`config.mk`:
```
export PLATFORM = ihp-sg13g2
export DESIGN_NAME = cpu_step_sequencer
export DESIGN_NICKNAME = d
export VERILOG_FILES = /design/src/rtl/cpu_step_sequencer_pkg.sv /design/src/rtl/cpu_step_sequencer_bus_timeout_counter.sv /design/src/rtl/cpu_step_sequencer.sv
export SDC_FILE = /design/constraint.sdc
export NUM_CORES = 1
export LEC_CHECK = 0
export BUFFER_PORTS_ARGS = -buffer_cell sg13g2_buf_1
export CELL_PAD_IN_SITES_DETAIL_PLACEMENT = 1
export CELL_PAD_IN_SITES_GLOBAL_PLACEMENT = 1
export CORE_MARGIN = 30
export CORE_UTILIZATION = 25
export CTS_CLUSTER_DIAMETER = 30
export DETAILED_ROUTE_END_ITERATION = 6
export PLACE_DENSITY_LB_ADDON = 0.1
export SYNTH_ARGS = -nofsm -noshare
export SYNTH_HDL_FRONTEND = slang
export SYNTH_HIERARCHICAL = 1
export SYNTH_SLANG_ARGS = --single-unit
```
`constraint.sdc`:
```
create_clock -name clk -period 1.3 [get_ports clk]
set_input_delay 0.065 -clock clk [delete_from_list [all_inputs] [get_ports clk]]
set_output_delay 0.065 -clock clk [all_outputs]
set_load 0.1 [all_outputs]
```
`src/rtl/cpu_step_sequencer_pkg.sv`:
```
// Shared types and constants for the micro-step sequencer and its helpers.
`timescale 1ns/1ps

package cpu_step_sequencer_pkg;

    localparam int unsigned STEP_W = 3;
    localparam logic [STEP_W-1:0] STEP_LAST = 3'd7;

    typedef enum logic [1:0] {
        StRun,
        StWaitMem,
        StHalt,
        StFault
    } seq_state_e;

    localparam logic [1:0] FAULT_NONE     = 2'b00;
    localparam logic [1:0] FAULT_STEP_OVR = 2'b01;
    localparam logic [1:0] FAULT_BUS_TO   = 2'b10;

endpackage

```
`src/rtl/cpu_step_sequencer_bus_timeout_counter.sv`:
```
// Wait-cycle counter for a bus handshake; flags the cycle in which the limit is reached.
`timescale 1ns/1ps

module bus_timeout_counter #(
    parameter int unsigned TIMEOUT  = 255,
    parameter int unsigned TO_WIDTH = 8
) (
    input  logic clk,
    input  logic rst_n,
    input  logic clr,
    input  logic en,
    output logic expired
);

    logic [TO_WIDTH-1:0] count_q;

    always_ff @(posedge clk or negedge rst_n) begin
        if (!rst_n) begin
            count_q <= '0;
        end else if (clr) begin
            count_q <= '0;
        end else if (en) begin
            count_q <= count_q + 1'b1;
        end
    end

    // High during the TIMEOUT-th enabled cycle, i.e. the count would reach TIMEOUT now.
    assign expired = en && (count_q == TO_WIDTH'(TIMEOUT - 1));

endmodule

```
`src/rtl/cpu_step_sequencer.sv`:
```
// Micro-step sequencer: advances the decoder step per commit, owns the memory handshake,
// debug halt/single-step at instruction boundaries and sticky fault detection.
`timescale 1ns/1ps

module cpu_step_sequencer
    import cpu_step_sequencer_pkg::*;
#(
    parameter int unsigned DATA_WIDTH = 8,
    parameter int unsigned TIMEOUT    = 255,
    parameter int unsigned TO_WIDTH   = 8
) (
    input  logic                  clk,
    input  logic                  rst_n,
    output logic [STEP_W-1:0]     dec_step_o,
    input  logic                  dec_reset_state_i,
    input  logic                  dec_mem_rd_i,
    input  logic                  dec_mem_wr_i,
    output logic                  commit_o,
    output logic                  instr_done_o,
    output logic                  bus_req_o,
    output logic                  bus_we_o,
    input  logic                  bus_ready_i,
    input  logic [DATA_WIDTH-1:0] bus_rdata_i,
    output logic [DATA_WIDTH-1:0] mem_rdata_o,
    input  logic                  halt_i,
    input  logic                  step_i,
    output logic                  halted_o,
    output logic                  fault_o,
    output logic [1:0]            fault_code_o
);

    seq_state_e             state_q, state_d;
    logic [STEP_W-1:0]      step_q, step_d;
    logic [DATA_WIDTH-1:0]  mem_rdata_q, mem_rdata_d;
    logic [1:0]             fault_code_q, fault_code_d;
    logic                   instr_done_q, instr_done_d;
    logic                   bypass_q, bypass_d;
    logic                   wait_we_q, wait_we_d;

    logic mem;
    logic commit, req, we, halted;
    logic to_en, to_clr, to_expired;

    assign mem = dec_mem_rd_i | dec_mem_wr_i;

    bus_timeout_counter #(
        .TIMEOUT  (TIMEOUT),
        .TO_WIDTH (TO_WIDTH)
    ) u_timeout (
        .clk     (clk),
        .rst_n   (rst_n),
        .clr     (to_clr),
        .en      (to_en),
        .expired (to_expired)
    );

    always_comb begin
        state_d      = state_q;
        step_d       = step_q;
        mem_rdata_d  = mem_rdata_q;
        fault_code_d = fault_code_q;
        instr_done_d = 1'b0;
        bypass_d     = bypass_q;
        wait_we_d    = wait_we_q;
        commit       = 1'b0;
        req          = 1'b0;
        we           = 1'b0;
        halted       = 1'b0;
        to_en        = 1'b0;
        to_clr       = 1'b0;

        unique case (state_q)
            StRun: begin
                if (step_q == '0 && halt_i && !bypass_q) begin
                    state_d = StHalt;
                end else if (mem) begin
                    req = 1'b1;
                    we  = dec_mem_wr_i;
                    if (bus_ready_i) begin
                        commit = 1'b1;
                    end else begin
                        state_d   = StWaitMem;
                        wait_we_d = dec_mem_wr_i;
                        to_clr    = 1'b1;
                    end
                end else begin
                    commit = 1'b1;
                end
            end
            StWaitMem: begin
                // Decoder mem flags are ignored here; the latched direction keeps the bus stable.
                req   = 1'b1;
                we    = wait_we_q;
                to_en = 1'b1;
                if (bus_ready_i) begin
                    commit  = 1'b1;
                    state_d = StRun;
                    to_clr  = 1'b1;
                end else if (to_expired) begin
                    state_d      = StFault;
                    fault_code_d = FAULT_BUS_TO;
                end
            end
            StHalt: begin
                halted = 1'b1;
                if (!halt_i) begin
                    state_d = StRun;
                end else if (step_i) begin
                    state_d  = StRun;
                    bypass_d = 1'b1;
                end
            end
            StFault: begin
            end
            default: begin
                state_d = StFault;
            end
        endcase

        if (commit) begin
            if (req && !we) begin
                mem_rdata_d = bus_rdata_i;
            end
            if (step_q == '0) begin
                bypass_d = 1'b0;
            end
            if (dec_reset_state_i) begin
                step_d       = '0;
                instr_done_d = 1'b1;
            end else if (step_q == STEP_LAST) begin
                state_d      = StFault;
                fault_code_d = FAULT_STEP_OVR;
            end else begin
                step_d = step_q + 1'b1;
            end
        end
    end

    always_ff @(posedge clk or negedge rst_n) begin
        if (!rst_n) begin
            state_q      <= StRun;
            step_q       <= '0;
            mem_rdata_q  <= '0;
            fault_code_q <= FAULT_NONE;
            instr_done_q <= 1'b0;
            bypass_q     <= 1'b0;
            wait_we_q    <= 1'b0;
        end else begin
            state_q      <= state_d;
            step_q       <= step_d;
            mem_rdata_q  <= mem_rdata_d;
            fault_code_q <= fault_code_d;
            instr_done_q <= instr_done_d;
            bypass_q     <= bypass_d;
            wait_we_q    <= wait_we_d;
        end
    end

    // Combinational outputs are forced low while reset is asserted, even mid-transaction.
    assign commit_o     = commit & rst_n;
    assign bus_req_o    = req & rst_n;
    assign bus_we_o     = we & rst_n;
    assign halted_o     = halted & rst_n;
    assign dec_step_o   = step_q;
    assign instr_done_o = instr_done_q;
    assign mem_rdata_o  = mem_rdata_q;
    assign fault_o      = (state_q == StFault);
    assign fault_code_o = fault_code_q;

endmodule

```
==> out/results.tsv, run 1 <==
metric	value	unit
placement row count	25	
top cell type's share of synthesized area	0.5303	
detailed-route via count	1100	
Routed wire per std cell	29.76	um
Main synth FF type	dfrbpq_1	
largest area contributor in the netlist	dfrbpq_1	
multiplexer area fraction after synthesis	0.06798	
starting density of the core	0.2609	
overall routing resource usage	0.03018	
Post-CTS Hold Fix Bufs	0	
DRT Wirelength	5446	um
tapcell count	0	
Max Freq	840.3	MHz
most frequent cells after synthesis	dfrbpq_1, nor2_1, a21oi_1	
Post-Route Utilization	0.3058	
max-fanout violation count	0	
CTS buffer count	5	
Final Skew	0.009803	ns
Total Die Area	0.02497	mm2
top cells by area, synth	dfrbpq_1, mux2_1, nor2_1	
most numerous cell in the Yosys netlist	dfrbpq_1	
clk root buf	buf_4	
Leakage Power	0.3910	uW
first-pass GRT wire length	8172	um
Hold Vio Cnt, Final	0	
Crit. End Element	flip-flop	
xor/xnor share of the synthesized area	0.02417	
Routed Antenna Nets	0	
Synth Cell Area	0.002402	mm2
critical path data required time	1.38	ns
worst-path fanout max	8	
mean post-synth cell area	18.06	um2
number of placed I/O pins	35	
Final Cycle Share	0.9154	
RePlAce Congestion	0.5265	
final max-slew violation count	0	
Setup TNS	0	ns
compound-gate portion of the synthesized area	0.1072	
Die Wd	158.0	um
largest net degree at the start of global routing	9	
Seq/Total Area, Yosys	0.5303	
global route overflow	0	
worst vdd ir	7.254	mV
DRT iter0 DRCs	89	
Synth Net Count	149	
Reg clk slew, reported paths	0.06	ns
Register-to-Register Setup Slack	0.11	ns
antenna violations before repair	0	
yosys warns	4	
Final setup violation count	0	
Slew @ Worst Pin	0.4390	ns
WS Path Type	flip-flop to flip-flop	
Hold Crit Class	primary input to flip-flop	
clock sink count	26	
outcome	finished clean	
# diodes	0	
htree depth	2	
Synth Register Bits	26	
simple-gate portion of the synthesized area	0.2258	
fraction of layout cells with a size suffix above 1	0.1093	
CTS tree	built	
post-DP HPWL	4402	um
largest family of logic cells by synthesized area	simple AND/OR/NAND/NOR gates	
unrepaired setup endpoints after global routing	no	
crit path DAT	1.27	ns
Clock Latency Late Sink	0.20	ns
Max-cap violations	0	
clock buffer depth	2	
Period minus WS final	1.190	ns
die height	158.0	um
core area	0.009208	mm2
cells after synthesis	133	
Worst slew margin	0.8249	
drt drc	0	
CP Launch Type	flip-flop	
PwrDens	1183	mW/mm2
area delta synth->final	17.22	%
Port Buffer Count	34	
vias in the first global route	1201	
Nets	199	
Synth cell types	27	
vias per cell	6.011	
DRT Pass-1 Iters	4	
per-stage QoR:
stage,hold slack [ns],setup WS [ns],power [uW],instances,cell area (um2)
after floorplan,0.1443,0.04905,2744,133,2411
after global placement,0.2603,0.1436,3028,174,2711
after detailed placement,0.2593,0.1219,3032,174,2711
after CTS,0.05083,0.08727,3372,182,2801
after global routing,0.04750,0.001431,3487,183,2816
final,0.05685,0.1100,3331,183,2816
repair_timing:
item | in CTS | in global routing
pin swaps | 1 | 1
endpoints found under the setup margin | 1 | 2
setup buffers | 1 | 1
gates resized for setup | 0 | 0
hold endpoints to repair | 0 | 0
gates cloned | 0 | 0
critical path, stage by stage, from the launching register on:
cell	delay, ns
dfrbpq_1	0.19
inv_1	0.06
nor2_1	0.09
buf_1	0.19
nand3_1	0.20
buf_4	0.14
or3_1	0.13
a21oi_1	0.07
per-layer routing:
| metal | wire length [um] | track usage | share of wire | up-vias |
|---|---|---|---|---|
| Metal1 | - | - | - | 590 |
| Metal2 | 2693 | 0.07001 | 0.49 | 490 |
| Metal5 | 0 | 0 | 0 | - |
| Metal3 | 2663 | 0.05251 | 0.49 | 20 |
| Metal4 | 88 | 0 | 0.016 | 0 |
state kept, by name, indices dropped and copies added (netlist names):
register / cells
mem_rdata_o: 8
state_q: 2
bypass_q: 1
instr_done_o: 1
u_timeout/count_q: 8
dec_step_o: 3
wait_we_q: 1
fault_code_o: 2
worst paths after layout:
| check | depth (start not counted) | start | end |
|---|---|---|---|
| hold / removal | 3 | step_i | bypass_q$_DFF_PN0_ |
| hold reg to reg | 2 | fault_code_o[1]$_DFF_PN0_ | fault_code_o[1]$_DFF_PN0_ |
| max in group asynchronous | 3 | rst_n | mem_rdata_o[2]$_DFFE_PN0P_ |
| setup / recovery | 7 | state_q[0]$_DFF_PN0_ | u_timeout/count_q[4]$_DFFE_PN0P_ |
| min in group asynchronous | 1 | rst_n | state_q[0]$_DFF_PN0_ |
| setup reg to reg | 7 | state_q[0]$_DFF_PN0_ | u_timeout/count_q[4]$_DFFE_PN0P_ |
cell usage in the layout, fill, tap and decap left out, drive strengths merged:
cell and instances:
inv 9, nand2 6, dfrbpq 26, a21oi 12
buf 52, nand4 5, o21ai 7, a22oi 5
nor2b 4, nor2 16, xor2 3, and2 4
nor4 1, mux2 9, and3 2, nor3 5
nand3b 2, xnor2 1, or3 4, nand3 6
a21o 2, or2 2
area by class of cell:
cell class / count / area [um2]
timing repair buffer: 47 / 390.1
sequential: 26 / 1274
clock buffer: 5 / 72.58
multi-input combinational: 96 / 1031
clock inverter: 2 / 10.89
inverter: 7 / 38.10
fill: 696 / 6392
logic make-up (layout without fill, tap and decap cells):
group,count (synthesis),count (layout)
AO/OA/AOI/OAI,26,26
XOR/XNOR,4,4
buffers and inverters,11,61
flip-flops,26,26
multiplexers,9,9
AND/OR/NAND/NOR,57,57
where the power goes:
group | total (uW) | internal, uW | switching, uW
clock network | 334 | 147 | 186
registers | 1550 | 1430 | 120
logic | 1450 | 355 | 1090
total | 3330 | 1930 | 1400
Power figures use the tool's default switching activity.
==> run 2: changes to the inputs <==
--- a/config.mk
+++ b/config.mk
@@ -8,7 +8,7 @@
 export BUFFER_PORTS_ARGS = -buffer_cell sg13g2_buf_1
 export CELL_PAD_IN_SITES_DETAIL_PLACEMENT = 1
 export CELL_PAD_IN_SITES_GLOBAL_PLACEMENT = 1
-export CORE_MARGIN = 30
+export CORE_MARGIN = 25
 export CORE_UTILIZATION = 25
 export CTS_CLUSTER_DIAMETER = 30
 export DETAILED_ROUTE_END_ITERATION = 6
==> run 2 against run 1 <==
- utilization decreased by 0.14 points
- sequential power about the same
- non-clock buffer count down 1
- global-route usage up 0.38 points
- cell area down 0.45%
- combinational power about the same
- count of clock-buffer cells in the layout stayed put
- die area is 12% lower
- clock skew decreased by 0.0049 ns
- worst hold slack better by 0.0017 ns
- routed wire length shrank 3.3%
- critical path depth shrank 2
- critical endpoint is now commit_o
- largest power group unchanged
- highest routed layer unchanged
==> out/results.tsv, run 2 (same netlist as run 1, synthesis figures left out) <==
metric	value	unit
worst vdd ir	17.85	mV
Hold Vio Cnt, Final	0	
crit path DAT	1.10	ns
first-pass GRT wire length	8330	um
Slew @ Worst Pin	0.4311	ns
Crit. End Element	output port	
worst-path fanout max	7	
fraction of layout cells with a size suffix above 1	0.1099	
clock sink count	26	
detailed-route via count	1103	
Hold Crit Class	primary input to flip-flop	
Max-cap violations	0	
Nets	198	
Setup TNS	0	ns
Routed wire per std cell	28.94	um
vias per cell	6.060	
final max-slew violation count	0	
Die Wd	148.0	um
CTS buffer count	5	
Period minus WS final	1.162	ns
clk root buf	buf_4	
antenna violations before repair	0	
Final Cycle Share	0.8939	
starting density of the core	0.2609	
Worst slew margin	0.8281	
tapcell count	0	
DRT Pass-1 Iters	4	
area delta synth->final	16.69	%
RePlAce Congestion	0.5300	
commonest non-fill, non-tap cell in the layout	buf_1	
overall routing resource usage	0.03399	
htree depth	2	
largest net degree at the start of global routing	9	
Final setup violation count	0	
outcome	finished clean	
Max Freq	860.5	MHz
most frequent cells in the layout	buf_1, dfrbpq_1, nor2_1	
Clock Latency Late Sink	0.19	ns
post-DP HPWL	4205	um
number of placed I/O pins	35	
Port Buffer Count	34	
global route overflow	0	
total power	3319	uW
vias in the first global route	1255	
DRT iter0 DRCs	56	
DRT Wirelength	5267	um
unrepaired setup endpoints after global routing	no	
placement row count	25	
Leakage Power	0.3939	uW
drt drc	0	
Routed Antenna Nets	0	
DP Area	0.002711	mm2
WS Path Type	flip-flop to output port	
Reg clk slew, reported paths	0.05	ns
core area	0.009208	mm2
clock buffer depth	2	
cell area after layout	0.002803	mm2
critical path data required time	1.24	ns
die height	148.0	um
PwrDens	1184	mW/mm2
max-fanout violation count	0	
Final Skew	0.004925	ns
# diodes	0	
CTS tree	built	
Total Die Area	0.02191	mm2
CP Launch Type	flip-flop	
[run 2: changes by cell type in the layout (fill, tap and decap cells not counted)]
cell / before / now
buf_4: 9 / 8
inv_1: 9 / 8
inv_2: 0 / 1
[run 2: worst max-delay path: stages, from the launching register on]
cell and delay [ns]:
dfrbpq_1 0.24, nor3_2 0.17, and3_1 0.21, nor3_2 0.06, and2_2 0.11, buf_8 0.11
[run 2: layout make-up]
class / count / area, um2
clock inverters: 2 / 10.89
fillers: 682 / 6405
flip-flops and latches: 26 / 1274
repair buffers: 46 / 375.6
multi-input cells: 96 / 1031
inverters: 7 / 39.92
clock buffers: 5 / 72.58
[run 2: final timing paths]
check	startpoint	end	slack [ns]	cells after the start
setup / recovery	dec_step_o[0]$_DFFE_PN0P_	commit_o	0.14	5
hold / removal	step_i	bypass_q$_DFF_PN0_	0.06	3
setup reg to reg	state_q[0]$_DFF_PN0_	u_timeout/count_q[5]$_DFFE_PN0P_	0.15	7
hold reg to reg	fault_code_o[1]$_DFF_PN0_	fault_code_o[1]$_DFF_PN0_	0.31	2
max in group asynchronous	rst_n	u_timeout/count_q[6]$_DFFE_PN0P_	0.79	2
min in group asynchronous	rst_n	bypass_q$_DFF_PN0_	0.18	1
[run 2: metal layers]
metal / global-route usage / vias to the layer above / routed length (um)
Metal5: 0 / - / 0
Metal4: 0 / 0 / 19
Metal3: 0.05728 / 8 / 2563
Metal2: 0.08125 / 507 / 2683
Metal1: - / 588 / -
[run 2: where the power goes]
group          switching [uW]  total (uW)  internal (uW)
logic                    1090        1440            354
clock network             175         323            147
registers                 121        1550           1430
total                    1390        3320           1930
[run 2: timing repair]
item / in CTS / in global routing
hold buffers: 0 / 0
pin swaps: 1 / 0
setup buffers: 1 / 0
gates resized for setup: 0 / 1
endpoints found under the setup margin: 1 / 1
[run 2: through the flow]
stage / setup slack, ns / std cells / utilization / hold slack (ns)
global route: 0.02066 / 182 / 0.3044 / 0.05546
finish: 0.1379 / 182 / 0.3044 / 0.05853
detailed placement: 0.1601 / 174 / 0.2944 / 0.2625
global placement: 0.1568 / 174 / 0.2944 / 0.2591
CTS: 0.07261 / 182 / 0.3042 / 0.05129
floorplan: 0.04905 / 133 / - / 0.1443
==> run 3: changes to the inputs <==
--- a/config.mk
+++ b/config.mk
@@ -8,10 +8,12 @@
 export BUFFER_PORTS_ARGS = -buffer_cell sg13g2_buf_1
 export CELL_PAD_IN_SITES_DETAIL_PLACEMENT = 1
 export CELL_PAD_IN_SITES_GLOBAL_PLACEMENT = 1
+export CORE_ASPECT_RATIO = 0.8
 export CORE_MARGIN = 25
 export CORE_UTILIZATION = 25
 export CTS_CLUSTER_DIAMETER = 30
 export DETAILED_ROUTE_END_ITERATION = 6
+export HOLD_SLACK_MARGIN = 0.1
 export PLACE_DENSITY_LB_ADDON = 0.1
 export SYNTH_ARGS = -nofsm -noshare
 export SYNTH_HDL_FRONTEND = slang
==> run 3 against run 2 <==
- combinational power about the same
- register-to-register slack about the same
- sequential power about the same
- clock skew increased by 0.0017 ns
- sequential share of layout area decreased by 3.2 points
- routed wire length increased by 3.7%
- largest cell class unchanged
==> out/results.tsv, run 3 (same netlist as run 1, synthesis figures left out) <==
metric	value	unit
Crit. End Element	output port	
Clock Latency Late Sink	0.19	ns
overall routing resource usage	0.03514	
Max Freq	833.5	MHz
starting density of the core	0.2651	
Die Wd	159.6	um
worst-path cell chain	dlygate4sd3_1, buf_1, nor2b_2, and3_1, nor3_2, and2_2, buf_8	
CP Launch Type	primary input	
number of placed I/O pins	35	
CTS tree	built	
cell at the slowest stage of the critical path	dlygate4sd3_1	
Reg area	0.001274	mm2
clock buffer depth	2	
DRT Pass-1 Iters	4	
total power	3346	uW
clock power share	0.097	
CTS buffer count	5	
unrepaired setup endpoints after global routing	no	
Sequential Power Share	0.464	
Setup TNS	0	ns
fraction of layout cells with a size suffix above 1	0.1218	
Final Cycle Share	0.9229	
multi-input logic area	0.001031	mm2
max-fanout violation count	0	
post-DP HPWL	4310	um
critical path data required time	1.24	ns
# diodes	0	
Leakage Power	0.3737	uW
Slew @ Worst Pin	0.4404	ns
vias per cell	5.655	
wl on Metal2	3147	um
WL Metal4	58	um
Final Skew	0.006631	ns
DRT Wirelength	5464	um
Worst slew margin	0.8244	
largest net degree at the start of global routing	9	
crit path DAT	1.13	ns
Port Buffer Count	34	
clock sink count	26	
family with the most delay on the worst path	buffers and inverters	
global route overflow	0	
most frequent cells in the layout	buf_1, dfrbpq_1, nor2_1	
Routed wire per std cell	27.74	um
Nets	213	
buffers and inverters on the worst path	3	
Routed Antenna Nets	0	
Final setup violation count	0	
Reg clk slew, reported paths	0.05	ns
drt drc	0	
commonest non-fill, non-tap cell in the layout	buf_1	
htree depth	2	
antenna violations before repair	0	
final max-slew violation count	0	
Net Sw Frac	0.4149	
vias in the first global route	1256	
worst vdd ir	5.201	mV
DRT iter0 DRCs	31	
Switch Pwr	1389	uW
internal power	1958	uW
Max-cap violations	0	
WS Path Type	primary input to output port	
worst-path fanout max	4	
clk root buf	buf_4	
first-pass GRT wire length	8748	um
outcome	finished clean	
detailed-route via count	1114	
fillers	665	
placement row count	22	
area delta synth->final	25.68	%
Logic pwr share	0.439	
die height	137.7	um
PwrDens	1108	mW/mm2
RePlAce Congestion	0.4796	
core area	0.009061	mm2
Hold Crit Class	primary input to flip-flop	
Worst Hold Slack	0.1608	ns
Period minus WS final	1.200	ns
Hold Vio Cnt, Final	0	
slowest cell delay on critical path	0.36	ns
tapcell count	0	
Metal3 wire length	2258	um
Total Die Area	0.02197	mm2
==> run 3: metrics by stage <==
step / std cells / setup slack, ns / instance area [um2] / util
5_1_grt: 197 / 0.001163 / 3019 / 0.3332
3_3_place_gp: 176 / 0.1304 / 2725 / 0.3008
2_1_floorplan: 133 / 0.04905 / 2411 / -
4_1_cts: 194 / 0.003980 / 2988 / 0.3298
6_report: 197 / 0.1003 / 3019 / 0.3332
3_5_place_dp: 176 / 0.08420 / 2725 / 0.3008
==> run 3: final timing paths <==
path	from	to	slack [ns]	cells past startpoint
worst max-delay path	halt_i	commit_o	0.10	7
worst min-delay path	dec_mem_wr_i	wait_we_q$_DFFE_PN0P_	0.16	3
worst max register to register	dec_step_o[0]$_DFFE_PN0P_	mem_rdata_o[1]$_DFFE_PN0P_	0.14	5
worst min register to register	fault_code_o[1]$_DFF_PN0_	fault_code_o[1]$_DFF_PN0_	0.30	2
max in group asynchronous	rst_n	u_timeout/count_q[6]$_DFFE_PN0P_	0.76	3
min in group asynchronous	rst_n	state_q[0]$_DFF_PN0_	0.20	1
==> run 3: repair_timing <==
action / in CTS / in global routing
gates resized for setup: 0 / 1
hold endpoints to repair: 11 / 0
hold buffers: 11 / 0
endpoints found under the setup margin: 0 / 5
setup buffers: 0 / 3
==> run 3: power by group through the flow <==
| stage | sequential, uW | combinational (uW) | clock [uW] |
|---|---|---|---|
| 2_1_floorplan | 2140 | 608 | 0 |
| 3_3_place_gp | 1570 | 1460 | 0 |
| 3_5_place_dp | 1580 | 1460 | 0 |
| 4_1_cts | 1560 | 1480 | 342 |
| 5_1_grt | 1580 | 1580 | 379 |
| 6_report | 1550 | 1470 | 324 |
==> run 3: worst register-to-register path: stages (launching register included) <==
cell      delay (ns)
dfrbpq_1        0.24
nor3_2          0.17
a21oi_2         0.14
a22oi_1         0.12
buf_2           0.18
mux2_1          0.19
==> run 3: metal layers <==
layer,track usage,part of all wire,vias up
Metal5,0,0,-
Metal4,0,0.011,0
Metal1,-,-,617
Metal2,0.09138,0.58,487
Metal3,0.05339,0.41,10
==> run 3: cell type report <==
cell class	count	share of cell area
flip-flops and latches	26	0.4219
multi-input cells	96	0.3413
repair buffers	61	0.1959
clock buffers	5	0.02404
inverters	7	0.01322
clock inverters	2	0.003606
